===== src/rtl/codificador_instrucciones_pkg.sv =====
// Shared definitions for the instruction encoder and the control unit.
// Holds the instruction-class enumeration, the 6-bit opcode constants
// and the encoder FSM state type.
package codificador_instrucciones_pkg;

  // Instruction class presented on the request interface; 9..15 are unsupported.
  typedef enum logic [3:0] {
    KIND_R    = 4'd0,
    KIND_ADDI = 4'd1,
    KIND_ANDI = 4'd2,
    KIND_ORI  = 4'd3,
    KIND_SLTI = 4'd4,
    KIND_LW   = 4'd5,
    KIND_SW   = 4'd6,
    KIND_BEQ  = 4'd7,
    KIND_J    = 4'd8
  } kind_e;

  // Primary opcodes (instruction bits 31:26).
  localparam logic [5:0] OP_R    = 6'b000000;
  localparam logic [5:0] OP_J    = 6'b000010;
  localparam logic [5:0] OP_ADDI = 6'b001000;
  localparam logic [5:0] OP_ANDI = 6'b001100;
  localparam logic [5:0] OP_ORI  = 6'b001101;
  localparam logic [5:0] OP_SLTI = 6'b001010;
  localparam logic [5:0] OP_LW   = 6'b100011;
  localparam logic [5:0] OP_SW   = 6'b101011;
  localparam logic [5:0] OP_BEQ  = 6'b000100;

  // Write-side state: accepting requests, or memory exhausted until clear/rst.
  typedef enum logic [0:0] {
    ST_RUN  = 1'b0,
    ST_FULL = 1'b1
  } state_e;

endpackage


===== src/rtl/codificador_instrucciones_palabra.sv =====
// codificador_palabra: purely combinational instruction-word encoder.
// Ports:
//   i_kind       instruction class (see kind_e)
//   i_rs/i_rt/i_rd, i_funct, i_imm, i_target   instruction fields
//   o_word       encoded 32-bit instruction (zero for unsupported kinds)
//   o_kind_ok    1 when i_kind is a supported class
module codificador_palabra
  import codificador_instrucciones_pkg::*;
(
  input  logic [3:0]  i_kind,
  input  logic [4:0]  i_rs,
  input  logic [4:0]  i_rt,
  input  logic [4:0]  i_rd,
  input  logic [5:0]  i_funct,
  input  logic [15:0] i_imm,
  input  logic [25:0] i_target,
  output logic [31:0] o_word,
  output logic        o_kind_ok
);

  // Select the field layout from the instruction class.
  always_comb begin
    o_word    = 32'h0000_0000;
    o_kind_ok = 1'b0;
    case (i_kind)
      KIND_R: begin
        o_word    = {OP_R, i_rs, i_rt, i_rd, 5'b00000, i_funct};
        o_kind_ok = 1'b1;
      end
      KIND_ADDI: begin
        o_word    = {OP_ADDI, i_rs, i_rt, i_imm};
        o_kind_ok = 1'b1;
      end
      KIND_ANDI: begin
        o_word    = {OP_ANDI, i_rs, i_rt, i_imm};
        o_kind_ok = 1'b1;
      end
      KIND_ORI: begin
        o_word    = {OP_ORI, i_rs, i_rt, i_imm};
        o_kind_ok = 1'b1;
      end
      KIND_SLTI: begin
        o_word    = {OP_SLTI, i_rs, i_rt, i_imm};
        o_kind_ok = 1'b1;
      end
      KIND_LW: begin
        o_word    = {OP_LW, i_rs, i_rt, i_imm};
        o_kind_ok = 1'b1;
      end
      KIND_SW: begin
        o_word    = {OP_SW, i_rs, i_rt, i_imm};
        o_kind_ok = 1'b1;
      end
      KIND_BEQ: begin
        o_word    = {OP_BEQ, i_rs, i_rt, i_imm};
        o_kind_ok = 1'b1;
      end
      KIND_J: begin
        o_word    = {OP_J, i_target};
        o_kind_ok = 1'b1;
      end
      default: begin
        o_word    = 32'h0000_0000;
        o_kind_ok = 1'b0;
      end
    endcase
  end

endmodule


===== src/rtl/codificador_instrucciones.sv =====
// codificador_instrucciones: accepts instruction requests, encodes them and
// writes them sequentially into an instruction memory starting at BASE.
// Ports:
//   clk, rst        clock and synchronous active-high reset
//   clear           restart the write pointer at BASE (next cycle)
//   in_valid/in_ready  request handshake
//   kind, rs, rt, rd, funct, imm, target   request fields
//   mem_we, mem_addr, mem_wdata   registered memory write port
//   full            memory exhausted (2^ADDR_W words written)
//   err             one-cycle pulse for an unsupported kind
//   count           words written since reset or clear
module codificador_instrucciones
  import codificador_instrucciones_pkg::*;
#(
  parameter int ADDR_W = 8,
  parameter int BASE   = 0
)
(
  input  logic              clk,
  input  logic              rst,
  input  logic              clear,
  input  logic              in_valid,
  output logic              in_ready,
  input  logic [3:0]        kind,
  input  logic [4:0]        rs,
  input  logic [4:0]        rt,
  input  logic [4:0]        rd,
  input  logic [5:0]        funct,
  input  logic [15:0]       imm,
  input  logic [25:0]       target,
  output logic              mem_we,
  output logic [ADDR_W-1:0] mem_addr,
  output logic [31:0]       mem_wdata,
  output logic              full,
  output logic              err,
  output logic [ADDR_W:0]   count
);

  localparam logic [ADDR_W-1:0] LP_BASE       = ADDR_W'(BASE);
  localparam logic [ADDR_W-1:0] LP_PTR_ONE    = ADDR_W'(1);
  localparam logic [ADDR_W:0]   LP_CNT_ONE    = (ADDR_W+1)'(1);
  localparam logic [ADDR_W:0]   LP_CNT_ZERO   = (ADDR_W+1)'(0);
  // Count value just before the final word that fills the memory.
  localparam logic [ADDR_W:0]   LP_LAST_COUNT = {1'b0, {ADDR_W{1'b1}}};

  state_e              r_state;
  state_e              w_state_nxt;
  logic [ADDR_W-1:0]   r_ptr;
  logic [ADDR_W:0]     r_count;
  logic                r_mem_we;
  logic [ADDR_W-1:0]   r_mem_addr;
  logic [31:0]         r_mem_wdata;
  logic                r_err;

  logic [31:0]         w_word;
  logic                w_kind_ok;
  logic                w_in_ready;
  logic                w_full;
  logic                w_accept;
  logic                w_write;
  logic                w_reject;
  logic                w_last_write;

  codificador_palabra u_palabra (
    .i_kind    (kind),
    .i_rs      (rs),
    .i_rt      (rt),
    .i_rd      (rd),
    .i_funct   (funct),
    .i_imm     (imm),
    .i_target  (target),
    .o_word    (w_word),
    .o_kind_ok (w_kind_ok)
  );

  // An accepted request either becomes a write or an error pulse, never both.
  assign w_accept     = in_valid & w_in_ready;
  assign w_write      = w_accept & w_kind_ok;
  assign w_reject     = w_accept & ~w_kind_ok;
  assign w_last_write = w_write & (r_count == LP_LAST_COUNT);

  // FSM state register.
  always_ff @(posedge clk) begin
    if (rst) begin
      r_state <= ST_RUN;
    end else begin
      r_state <= w_state_nxt;
    end
  end

  // FSM next-state logic: clear always returns to RUN and wins over a write.
  always_comb begin
    w_state_nxt = r_state;
    case (r_state)
      ST_RUN: begin
        if (clear) begin
          w_state_nxt = ST_RUN;
        end else if (w_last_write) begin
          w_state_nxt = ST_FULL;
        end else begin
          w_state_nxt = ST_RUN;
        end
      end
      ST_FULL: begin
        if (clear) begin
          w_state_nxt = ST_RUN;
        end else begin
          w_state_nxt = ST_FULL;
        end
      end
      default: begin
        w_state_nxt = ST_RUN;
      end
    endcase
  end

  // FSM outputs: ready is withheld during rst and clear so neither can race a request.
  always_comb begin
    w_full     = 1'b0;
    w_in_ready = 1'b0;
    case (r_state)
      ST_RUN: begin
        w_full     = 1'b0;
        w_in_ready = ~clear & ~rst;
      end
      ST_FULL: begin
        w_full     = 1'b1;
        w_in_ready = 1'b0;
      end
      default: begin
        w_full     = 1'b0;
        w_in_ready = 1'b0;
      end
    endcase
  end

  // Write pointer and word counter.
  always_ff @(posedge clk) begin
    if (rst) begin
      r_ptr   <= LP_BASE;
      r_count <= LP_CNT_ZERO;
    end else if (clear) begin
      r_ptr   <= LP_BASE;
      r_count <= LP_CNT_ZERO;
    end else if (w_write) begin
      r_ptr   <= r_ptr + LP_PTR_ONE;
      r_count <= r_count + LP_CNT_ONE;
    end else begin
      r_ptr   <= r_ptr;
      r_count <= r_count;
    end
  end

  // Registered memory port and error pulse; address/data hold between writes.
  always_ff @(posedge clk) begin
    if (rst) begin
      r_mem_we    <= 1'b0;
      r_mem_addr  <= LP_BASE;
      r_mem_wdata <= 32'h0000_0000;
      r_err       <= 1'b0;
    end else begin
      r_mem_we <= w_write;
      r_err    <= w_reject;
      if (w_write) begin
        r_mem_addr  <= r_ptr;
        r_mem_wdata <= w_word;
      end else begin
        r_mem_addr  <= r_mem_addr;
        r_mem_wdata <= r_mem_wdata;
      end
    end
  end

  assign in_ready  = w_in_ready;
  assign full      = w_full;
  assign mem_we    = r_mem_we;
  assign mem_addr  = r_mem_addr;
  assign mem_wdata = r_mem_wdata;
  assign err       = r_err;
  assign count     = r_count;

endmodule


===== config.mk =====
export PLATFORM = asap7
export DESIGN_NAME = codificador_instrucciones
export DESIGN_NICKNAME = d
export VERILOG_FILES = /design/src/rtl/codificador_instrucciones_pkg.sv /design/src/rtl/codificador_instrucciones_palabra.sv /design/src/rtl/codificador_instrucciones.sv
export SDC_FILE = /design/constraint.sdc
export NUM_CORES = 1
export LEC_CHECK = 0
export ABC_CLOCK_PERIOD_IN_PS = 280
export BUFFER_PORTS_ARGS = -buffer_cell BUFx2_ASAP7_75t_R
export CORE_MARGIN = 1
export CORE_UTILIZATION = 45
export CORNER = BC
export DETAILED_ROUTE_END_ITERATION = 12
export PLACE_DENSITY_LB_ADDON = 0.25
export SLEW_MARGIN = 0
export SYNTH_ARGS = -nofsm -noshare
export SYNTH_HDL_FRONTEND = slang
export SYNTH_SLANG_ARGS = --single-unit

===== constraint.sdc =====
# times in ps, capacitances in fF
create_clock -name clk -period 280 [get_ports clk]
set_clock_uncertainty 5 [all_clocks]
set_input_delay 56 -clock clk [delete_from_list [all_inputs] [get_ports clk]]
set_output_delay 56 -clock clk [all_outputs]
set_load 0.5 [all_outputs]

# ---- After elaboration in Yosys (flattened, before gate mapping)
# Cells that the tools add are included.
dict set report totals {
  reg_bits 60
  wordCells 38
  in_bits 71
}
dict set report classes {
  n_mux 8
  eq_ne 9
  addsub 2
  reduce_logical 3
  bitwise 9
}
# operator count
set op_table {}
lappend op_table {{case mux 32 bit (9 select lines)} 1}
lappend op_table {{== test 4 x 3 -> 1 bit (second input constant)} 4}
lappend op_table {{adder 9 x 1 -> 9 bit (second input constant)} 1}
lappend op_table {{== test 9 x 8 -> 1 bit (second input constant)} 1}
lappend op_table {{OR reduction 9 bit} 1}
lappend op_table {{adder 8 x 1 -> 8 bit (second input constant)} 1}
lappend op_table {{== test 4 x 2 -> 1 bit (second input constant)} 2}
lappend op_table {{case mux 1 bit (2 select lines)} 3}
lappend op_table {{AND 1 bit} 5}
lappend op_table {{== test 4 x 1 -> 1 bit (second input constant)} 1}
lappend op_table {{== test 4 bit (second input constant)} 1}
lappend op_table {{zero test 4 bit} 1}
lappend op_table {{two-way mux 1 bit} 4}
lappend op_table {{NOT 1 bit} 4}
lappend op_table {{OR reduction 2 bit} 1}

# ---- Depth between registers and ports, before layout
# Gate-level depths: netlist of run 1.
dict set report depth {
  ltp_word 9
  depth_mapped 7
  depth_no_buf 5
}

# ---- By module
# A second synthesis of run 1 with hierarchy kept.
dict set report hier_totals {
  cells_unflattened 390
  area_unflattened_um2 47.385
}
# mod cells_per_inst seq_area_each_um2 instances area_each_um2
set by_module_without_submodules {}
lappend by_module_without_submodules {codificador_instrucciones 276 17.496 1 36.115}
lappend by_module_without_submodules {codificador_palabra 114 0.000 1 11.270}

# ---- Worst setup path before layout of run 1
# OpenSTA, ideal clock, no wires.
dict set report synth_path {
  path_kind {input to register}
  startpoint {input port rst}
  endpoint {register r_mem_wdata[19], in the netlist mem_wdata[19]}
  required_ps 264.9
  path_stages 7
  setup_slack_ps 67.6
  t_arrival_ps 197.4
  setup_time_ps 10.1
  n_path_buf 3
  path_cell_list {BUFx3 > OR2x2 > OR3x2 > BUFx6f > BUFx12f > AO221x1 > OA211x2}
}
dict set report synth_via {
  elab_chain_cells 5
}
# element line
set synth_rtl {}
lappend synth_rtl {{from (decl)} codificador_instrucciones.sv:20} ;# input logic rst,
lappend synth_rtl {{NOT 1 bit} codificador_instrucciones.sv:124} ;# w_in_ready = ~clear & ~rst;
lappend synth_rtl {{AND 1 bit} codificador_instrucciones.sv:124}
lappend synth_rtl {{case mux 1 bit (2 select lines)} codificador_instrucciones.sv:121} ;# case (r_state)
lappend synth_rtl {{AND 1 bit} codificador_instrucciones.sv:77} ;# assign w_accept = in_valid & w_in_ready;
lappend synth_rtl {{AND 1 bit} codificador_instrucciones.sv:78} ;# assign w_write = w_accept & w_kind_ok;
lappend synth_rtl {{to (signal assigned)} codificador_instrucciones.sv:166} ;# r_mem_wdata <= w_word;
lappend synth_rtl {{to (signal assigned)} codificador_instrucciones.sv:169} ;# r_mem_wdata <= r_mem_wdata;
lappend synth_rtl {{to (decl)} codificador_instrucciones.sv:52} ;# logic [31:0] r_mem_wdata;
# Several ways; a longest one is shown, not always the timed one.
# A chain may end at the register's enable or synchronous reset.

# ---- Final worst setup path of run 1
dict set report layout_path {
  startpoint {register r_state}
  endpoint {register r_mem_wdata[7], in the netlist mem_wdata[7]}
}
dict set report layout_via {
  elab_chain_cells 4
}
# element line
set layout_rtl {}
lappend layout_rtl {{from (decl)} codificador_instrucciones.sv:46} ;# state_e r_state;
lappend layout_rtl {{from (signal assigned)} codificador_instrucciones.sv:87} ;# r_state <= w_state_nxt;
lappend layout_rtl {{NOT 1 bit} --}
lappend layout_rtl {{case mux 1 bit (2 select lines) *} codificador_instrucciones.sv:121}
lappend layout_rtl {{AND 1 bit *} codificador_instrucciones.sv:77}
lappend layout_rtl {{AND 1 bit *} codificador_instrucciones.sv:78}
# Mark *: on every way between the ends. The rest lies on a longest branch, timed or not.

==> reports/metrics.yaml, run 1 <==
hold_viol: 0
combPwrFrac: 0.132
cts-root-buf: "BUFx2"
swShare: 0.237
synth_top_area_cell: "DFFHQNx1"
num_antenna_cells: 0
ys_seq_area_frac: 0.425
start_kind: "register"
min_period_ps: 207
die_h_microns: 11.5
area_delta_synth_final_pct: 26.7
cp.required_ps: 319
ys_top_cells_by_area: "DFFHQNx1, OA211x2, INVx1, OA21x2, AO221x1"
yosysWarnings: 1
slowest_stage: "DFFHQNx1"
p_clk_frac: 0.360
internal_power_mw: 0.496
clk_latency_ps: 44
hold_path.startpoint: "rst"
setup-violations-final: 0
cp_cell_sequence: "NAND2x1, OR3x2, BUFx3, AO221x1, OA211x2"
run_status: "completed"
startpoint: "r_state$_SDFF_PP0_"
vias_per_cell: 6.71
wl_microns: 897
ys.flop_type: "DFFHQNx1"
power_density_nw_per_um2: 12700
wl_m3_microns: 366
tightest_slew_ps: 87.6
portBuffers: 122
async_flop_share: 0
synthTopCellsByCount: "DFFHQNx1, INVx1, OA211x2"
grt_pass1_wl_mm: 1.41
fmax_mhz: 4820
wl_m4_microns: 95
groute.usage.overall: 0.0818
r2r-start: "r_state$_SDFF_PP0_"
globalplace.congestion: 0.515
clock_sink_count: 59
layout.nets: 489
drive_above_1_share: 0.540
dieArea_sq_um: 132
synth_area_per_cell_sq_um: 0.134
dp_hpwl_microns: 676
cp.arrival_ps: 246
critPathMaxStageDelay_ps: 46
hold-worst-slack_ps: 18.0
r2r_slack_ps: 73
worstSetupEndpointType: "register"
finalSetupTns_ps: 0
cap_violations: 0
cts_tree: "built"
synth_top_area_frac: 0.425
worst_ir_drop_vdd_uv: 3770
final_design_area_no_fill_sq_um: 51.3
htreeDepth: 3
syn_nets: 374
cts_hold_buf: 0
wl_m2_microns: 351
cp_max_fo: 37
netlist_instances: 303
ioPinCount: 124
fp-row-count: 34
seqPwrFrac: 0.508
power_leakage_nw: 31.6
ys_ff_latch: 59
max_slew_margin: 0.726
vias: 3286
path_clk_slew_ps: 22
slew_viol_final: 0
crit_family: "compound AO/OA/AOI/OAI gates"
nFillCells: 509
rr_endpoint: "mem_wdata[7]$_SDFFE_PP0P_"
wl_per_cell_microns: 1.83
critPathBufInv: 1
core-area_sq_um: 86.8
cts_buffers: 9
cts_setup_buffers: 0
period_share: 0.741
hp-class: "input port to register"
critPathKind: "register to register"
grt_max_degree: 38
drt_iter0_drc: 76
postPlaceCellArea_sq_um: 49.7
synth.cell_area_sq_um: 40.5
postRouteAntennaNets: 0
grt_pass1_vias: 3105
postCtsResizedCells: 0
drc: 0
overflow: 0
cts_buffer_depth: 2
die_w_microns: 11.5
first_pass_iters: 2
switchingPower_mw: 0.154
start_util: 0.467
crit_cells: 5
crit_end: "mem_wdata[7]$_SDFFE_PP0P_"
ys_types: 36
r2r_cells: 5
rsz0062_at_grt: "no"
[cell usage in the layout, fill, tap and decap left out]
| cell | n |
|---|---|
| OR2x2 | 2 |
| OAI21x1 | 8 |
| AO221x1 | 15 |
| BUFx2 | 132 |
| OR5x1 | 4 |
| MAJx2 | 1 |
| AND3x1 | 7 |
| NAND2x1 | 11 |
| NOR3x1 | 1 |
| XOR2x2 | 1 |
| OR3x1 | 7 |
| AO22x1 | 2 |
| BUFx12 | 2 |
| BUFx6f | 1 |
| XNOR2x2 | 4 |
| OA31x2 | 1 |
| OA211x2 | 27 |
| TIELOx1 | 1 |
| AND4x1 | 1 |
| OA21x2 | 25 |
| BUFx4f | 3 |
| OR3x2 | 1 |
| AOI21x1 | 1 |
| AO32x1 | 2 |
| AND2x2 | 12 |
| AOI211x1 | 1 |
| INVx1 | 59 |
| DFFHQNx1 | 59 |
| BUFx3 | 4 |
| NOR2x1 | 7 |
| INVx2 | 1 |
| OAI22x1 | 1 |
| AO222x2 | 11 |
| OR4x1 | 4 |
| AOI221x1 | 1 |
| AO21x1 | 2 |
[worst min path at each step]
stage                                 end  depth (start not counted)  slack (ps)
4_1_cts          mem_addr[0]$_SDFFE_PP0P_                          2          18
2_1_floorplan       count[7]$_SDFFE_PP0P_                          1          33
3_3_place_gp        count[7]$_SDFFE_PP0P_                          1          34
5_1_grt          mem_addr[0]$_SDFFE_PP0P_                          2          16
6_report       mem_wdata[27]$_SDFFE_PP0P_                          2          18
3_5_place_dp        count[7]$_SDFFE_PP0P_                          1          34
[kinds of logic after synthesis]
| logic type | synth area share |
|---|---|
| xor gates and xnor gates | 0.0198 |
| and+or+nand+nor | 0.130 |
| AOI/OAI and AO/OA | 0.303 |
| adders and majority gates | 0.00324 |
| DFF | 0.425 |
| other | 0.00108 |
| buffers and inverters | 0.117 |
[power groups by stage]
stage                     logic, mW  registers, mW  clock network, mW
after floorplan              0.0535          0.342                  0
after global placement       0.0850          0.343                  0
after detailed placement     0.0857          0.343                  0
after CTS                    0.0860          0.330              0.235
after global routing         0.0897          0.330              0.245
final                        0.0858          0.330              0.234
[sequential cells by signal, indices dropped and copies added (netlist names)]
signal,cells
mem_wdata,31
count,9
mem_addr,8
r_ptr,8
err,1
mem_we,1
r_state,1
[cell type report]
| cell class | instances | area [sq um] | share of cell area |
|---|---|---|---|
| tie cells | 1 | 0.0437 | 0.000853 |
| clock buffers | 15 | 1.55 | 0.0301 |
| inverters | 60 | 2.64 | 0.0515 |
| repair buffers | 127 | 9.39 | 0.183 |
| well taps | 68 | 1.98 | 0.0387 |
| multi-input cells | 160 | 18.5 | 0.360 |
| flip-flops and latches | 59 | 17.2 | 0.336 |
[per-layer routing]
layer	vias up	share of wire	GRT usage
M7	-	0	0
M6	0	0	0
M5	0	0.095	0.0529
M4	80	0.11	0.0340
M3	221	0.41	0.140
M2	1692	0.39	0.180
M1	1293	-	-
[through the flow]
stage / std cells / setup WS, ps / utilization / power (mW)
after floorplan: 303 / 67.5 / - / 0.396
after global placement: 475 / 38.7 / 0.573 / 0.428
after detailed placement: 475 / 36.0 / 0.573 / 0.428
after CTS: 490 / 82.6 / 0.591 / 0.651
after global routing: 490 / 71.0 / 0.591 / 0.665
final: 490 / 72.5 / 0.591 / 0.650
Note: power is estimated with default switching activity, not from simulation.
==> run 2, diff against run 1 <==
Settings changed: ABC_CLOCK_PERIOD_IN_PS 280 to 190.
Clock period 280 ps to 190 ps, I/O delays scaled along.
==> reports/metrics.yaml, run 2 (synthesized netlist as in run 1, its figures left out) <==
postRouteAntennaNets: 0
vias_per_cell: 6.62
grt_pass1_wl_mm: 1.48
layout_setup_ws_ps: 15.2
cts_hold_buf: 0
die_h_microns: 11.5
crit_family: "simple AND/OR/NAND/NOR gates"
globalplace.congestion: 0.524
slew_viol_final: 0
overflow: 0
cts_tree: "built"
final_cell_mix: "BUFx2, INVx1, DFFHQNx1"
vias: 3429
worstSetupEndpointType: "register"
cts_buffers: 9
power_density_nw_per_um2: 18500
hold-worst-slack_ps: 9.84
postCtsResizedCells: 0
cp_max_fo: 4
fp-row-count: 34
groute.usage.overall: 0.0858
largest_register_ffs: 31
tightest_slew_ps: 67.0
grt_max_degree: 37
grt_pass1_vias: 3225
layout_commonest_cell: "BUFx2"
layout.nets: 516
fin_cells: 518
dp_hpwl_microns: 713
hold_viol: 0
worst_ir_drop_vdd_uv: 5830
fmax_mhz: 5720
hp-class: "input port to register"
finalSetupTns_ps: 0
critPathKind: "register to register"
cts_buffer_depth: 2
slowest_stage: "OR5x1"
path_clk_slew_ps: 23
setup-violations-final: 0
die_w_microns: 11.5
rsz0062_at_grt: "no"
run_status: "completed"
first_pass_iters: 4
drt_iter0_drc: 68
cp.required_ps: 223
cts-root-buf: "BUFx2"
htreeDepth: 3
nFillCells: 494
place_ws_ps: -1.34
crit_path_frequent_cell: "OR5x1"
drc: 0
cts_setup_buffers: 0
dieArea_sq_um: 132
critPathMaxStageDelay_ps: 45
wl_per_cell_microns: 1.79
ioPinCount: 124
area_delta_synth_final_pct: 34.3
cp.arrival_ps: 207
start_util: 0.467
postLayoutCoreUtil: 0.627
power_leakage_nw: 35.6
period_share: 0.920
portBuffers: 122
max_slew_margin: 0.791
critPathBufInv: 0
wl_microns: 929
drive_above_1_share: 0.569
clk_latency_ps: 44
num_antenna_cells: 0
start_kind: "register"
cap_violations: 0
min_period_ps: 175
cp_cell_sequence: "OR5x1, OR5x1, XNOR2x2, AND2x2"
core-area_sq_um: 86.8
clock_sink_count: 59
post-place-cells: 502
-- run 2: cell types whose count changed in the layout (fill, tap and decap cells not counted), sizes merged --
| cell | before | now |
|---|---|---|
| INV | 60 | 62 |
| BUF | 142 | 168 |
-- run 2: tightest hold or removal path, stage by stage --
cell	delay, ps
BUFx2	11
BUFx3	15
AOI211x1	7
-- run 2: cell type report --
cell class	count	area, sq um	area share
tap	68	1.98	0.0365
multi-input combinational	160	18.6	0.341
clock buffer	14	1.63	0.0300
tie	1	0.0437	0.000805
clock inverter	2	0.146	0.00268
inverter	60	2.64	0.0485
timing repair buffer	154	12.2	0.224
sequential	59	17.2	0.316
-- run 2: power by group --
part | switching [mW] | internal, mW | leakage [nW]
combinational | 0.0580 | 0.0819 | 24.6
sequential | 0.00396 | 0.482 | 9.70
clock | 0.177 | 0.205 | 1.39
-- run 2: worst paths after layout --
| path | start | endpoint | cells after the start | slack, ps |
|---|---|---|---|---|
| worst min-delay path | rst | mem_addr[0]$_SDFFE_PP0P_ | 3 | 10 |
| worst max register to register | r_ptr[4]$_SDFFE_PP0P_ | r_ptr[6]$_SDFFE_PP0P_ | 4 | 15 |
| worst min register to register | count[7]$_SDFFE_PP0P_ | count[7]$_SDFFE_PP0P_ | 1 | 35 |
| worst max-delay path | r_ptr[4]$_SDFFE_PP0P_ | r_ptr[6]$_SDFFE_PP0P_ | 4 | 15 |
-- run 2: metal layers --
layer  up-vias  share of wire  wire (microns)  global-route usage
M1        1348              -               -                   -
M4          83          0.093              86              0.0301
M5           0          0.089              83              0.0541
M2        1768           0.39             363               0.188
M7           -              0               0                   0
M6           0              0               0                   0
M3         230           0.43             396               0.153
-- run 2: through the flow --
stage	power (mW)	area, sq um
2_1_floorplan	0.586	40.8
3_3_place_gp	0.644	52.6
3_5_place_dp	0.645	52.6
4_1_cts	1.01	54.4
5_1_grt	1.03	54.4
6_report	1.01	54.4
==> run 3, diff against run 2 <==
Settings changed: SYNTH_HIERARCHICAL set to 1, SYNTH_MINIMUM_KEEP_SIZE set to 0.
==> reports/metrics.yaml, run 3 <==
run_status: "completed"
syn_nets: 461
ys_seq_area_frac: 0.369
synth_area_per_cell_sq_um: 0.122
ys_ff_latch: 60
grt_max_degree: 38
r2r-start: "r_state$_SDFF_PP0_"
start_util: 0.465
yosysWarnings: 33
final_design_area_no_fill_sq_um: 59.3
die_w_microns: 12.3
ys.flop_type: "DFFHQNx1"
cts_buffer_depth: 2
synthTopCellsByCount: "DFFHQNx1, AND3x1, INVx1"
area_delta_synth_final_pct: 25.2
power_leakage_nw: 40.9
num_antenna_cells: 0
power_density_nw_per_um2: 16700
setup-violations-final: 0
cts_tree: "built"
post-place-cells: 582
postPlaceCellArea_sq_um: 57.9
synth_top_area_cell: "DFFHQNx1"
cts-root-buf: "BUFx2"
wl_m2_microns: 373
final_cell_mix: "BUFx2, DFFHQNx1, AND3x1"
clock_sink_count: 60
wl_m4_microns: 109
period_share: 0.933
cp.required_ps: 221
globalplace.congestion: 0.530
drive_above_1_share: 0.507
rsz0062_at_grt: "no"
ys_top_cells_by_area: "DFFHQNx1, OA211x2, AND3x1, OR3x1, INVx1"
async_flop_share: 0
drt_iter0_drc: 84
ys_types: 32
finalSetupTns_ps: 0
dieArea_sq_um: 150
portBuffers: 123
netlist_instances: 390
startpoint: "r_state$_SDFF_PP0_"
crit_family: "simple AND/OR/NAND/NOR gates"
fmax_mhz: 5640
core-area_sq_um: 102
fin_cells: 599
start_kind: "register"
synth.most_common_cell: "DFFHQNx1"
synth.cell_area_sq_um: 47.4
die_h_microns: 12.3
worstSetupEndpointType: "register"
first_pass_iters: 6
path_clk_slew_ps: 24
critPathKind: "register to register"
p_total_mw: 0.989
clk_latency_ps: 44
cp.arrival_ps: 208
ioPinCount: 124
slowest_stage: "DFFHQNx1"
postRouteAntennaNets: 0
grt_pass1_vias: 3884
wl_per_cell_microns: 1.73
cts_setup_buffers: 0
fp-row-count: 37
cts_buffers: 9
wl_mm: 1.04
hp-class: "input port to register"
htreeDepth: 3
cp_cell_sequence: "NAND3x1, OR2x2, INVx3, BUFx6f, NAND2x1, OA211x2"
hold_path.startpoint: "clear"
tightest_slew_ps: 65.2
cp_max_fo: 8
grt_pass1_wl_mm: 1.69
layout_commonest_cell: "BUFx2"
drc: 0
synth_top_area_frac: 0.369
slew_viol_final: 0
wl_m3_microns: 488
vias: 3884
critPathMaxStageDelay_ps: 50
vias_per_cell: 6.48
critPathBufInv: 2
min_period_ps: 177
dp_hpwl_microns: 822
largest_register_ffs: 32
max_slew_margin: 0.796
layout.nets: 591
worst_ir_drop_vdd_uv: 7110
hold_viol: 0
cap_violations: 0
overflow: 0
groute.usage.overall: 0.0851
==> run 3: changes by cell type after synthesis, sizes merged, moves of 3 or more <==
cell / delta
BUF: +12
NOR2: -5
OA21: -24
XOR2: +3
OA211: +17
OR3: +50
AND3: +55
AO21: +16
AO222: -11
AO221: -15
==> run 3: where the power goes <==
group,switching (mW),internal [mW]
clock,0.178,0.138
sequential,0.00368,0.490
combinational,0.0776,0.101
total,0.259,0.729
==> run 3: what timing repair did <==
| action | 4_1_cts | 5_1_grt |
|---|---|---|
| endpoints found under the hold margin | 1 | 0 |
| hold buffers | 1 | 0 |
| gates resized for setup | 0 | 0 |
==> run 3: area by class of cell <==
class / instances / area [sq um]
clock inverters: 3 / 0.219
fillers: 564 / 42.6
inverters: 61 / 2.76
flip-flops and latches: 60 / 17.5
well taps: 74 / 2.16
multi-input cells: 233 / 23.2
tie cells: 1 / 0.0437
repair buffers: 154 / 12.3
clock buffers: 13 / 1.20
==> run 3: cells by family after synthesis <==
family                    count (synthesis)  share of synthesized area
and+or+nand+nor                         154                      0.295
buffers and inverters                    96                      0.142
AOI/OAI and AO/OA                        73                      0.172
DFF                                      60                      0.369
xor gates and xnor gates                  6                     0.0206
other                                     1                   0.000923
==> run 3: path summary, 6_finish.rpt <==
| check | end | slack, ps | cells past startpoint |
|---|---|---|---|
| worst min register to register | r_ptr[0]$_SDFFE_PP0P_ | 43 | 2 |
| worst max-delay path | mem_addr[5]$_SDFFE_PP0P_ | 13 | 6 |
| worst max register to register | mem_addr[5]$_SDFFE_PP0P_ | 13 | 6 |
| worst min-delay path | r_state$_SDFF_PP0_ | 7 | 3 |
==> run 3: layer usage <==
metal / global-route usage / up-vias / share of wire
M1: - / 1586 / -
M2: 0.179 / 1987 / 0.36
M3: 0.166 / 238 / 0.47
M4: 0.0358 / 73 / 0.10
M5: 0.0370 / 0 / 0.064
M6: 0 / 0 / 0
M7: 0 / - / 0
==> run 3: through the flow <==
step | hold slack, ps | setup WS (ps) | utilization
floorplan | 29.3 | -44.2 | -
global placement | 41.5 | -26.8 | 0.567
CTS | 6.35 | 15.1 | 0.582
finish | 7.20 | 12.7 | 0.582
global route | 6.20 | 8.86 | 0.582
detailed placement | 42.2 | -29.7 | 0.567
==> run 3: worst min-delay path, delay by kind of cell <==
kind	cells	cell delay [ps]
AO/OA/AOI/OAI	1	14
buffers and inverters	2	18
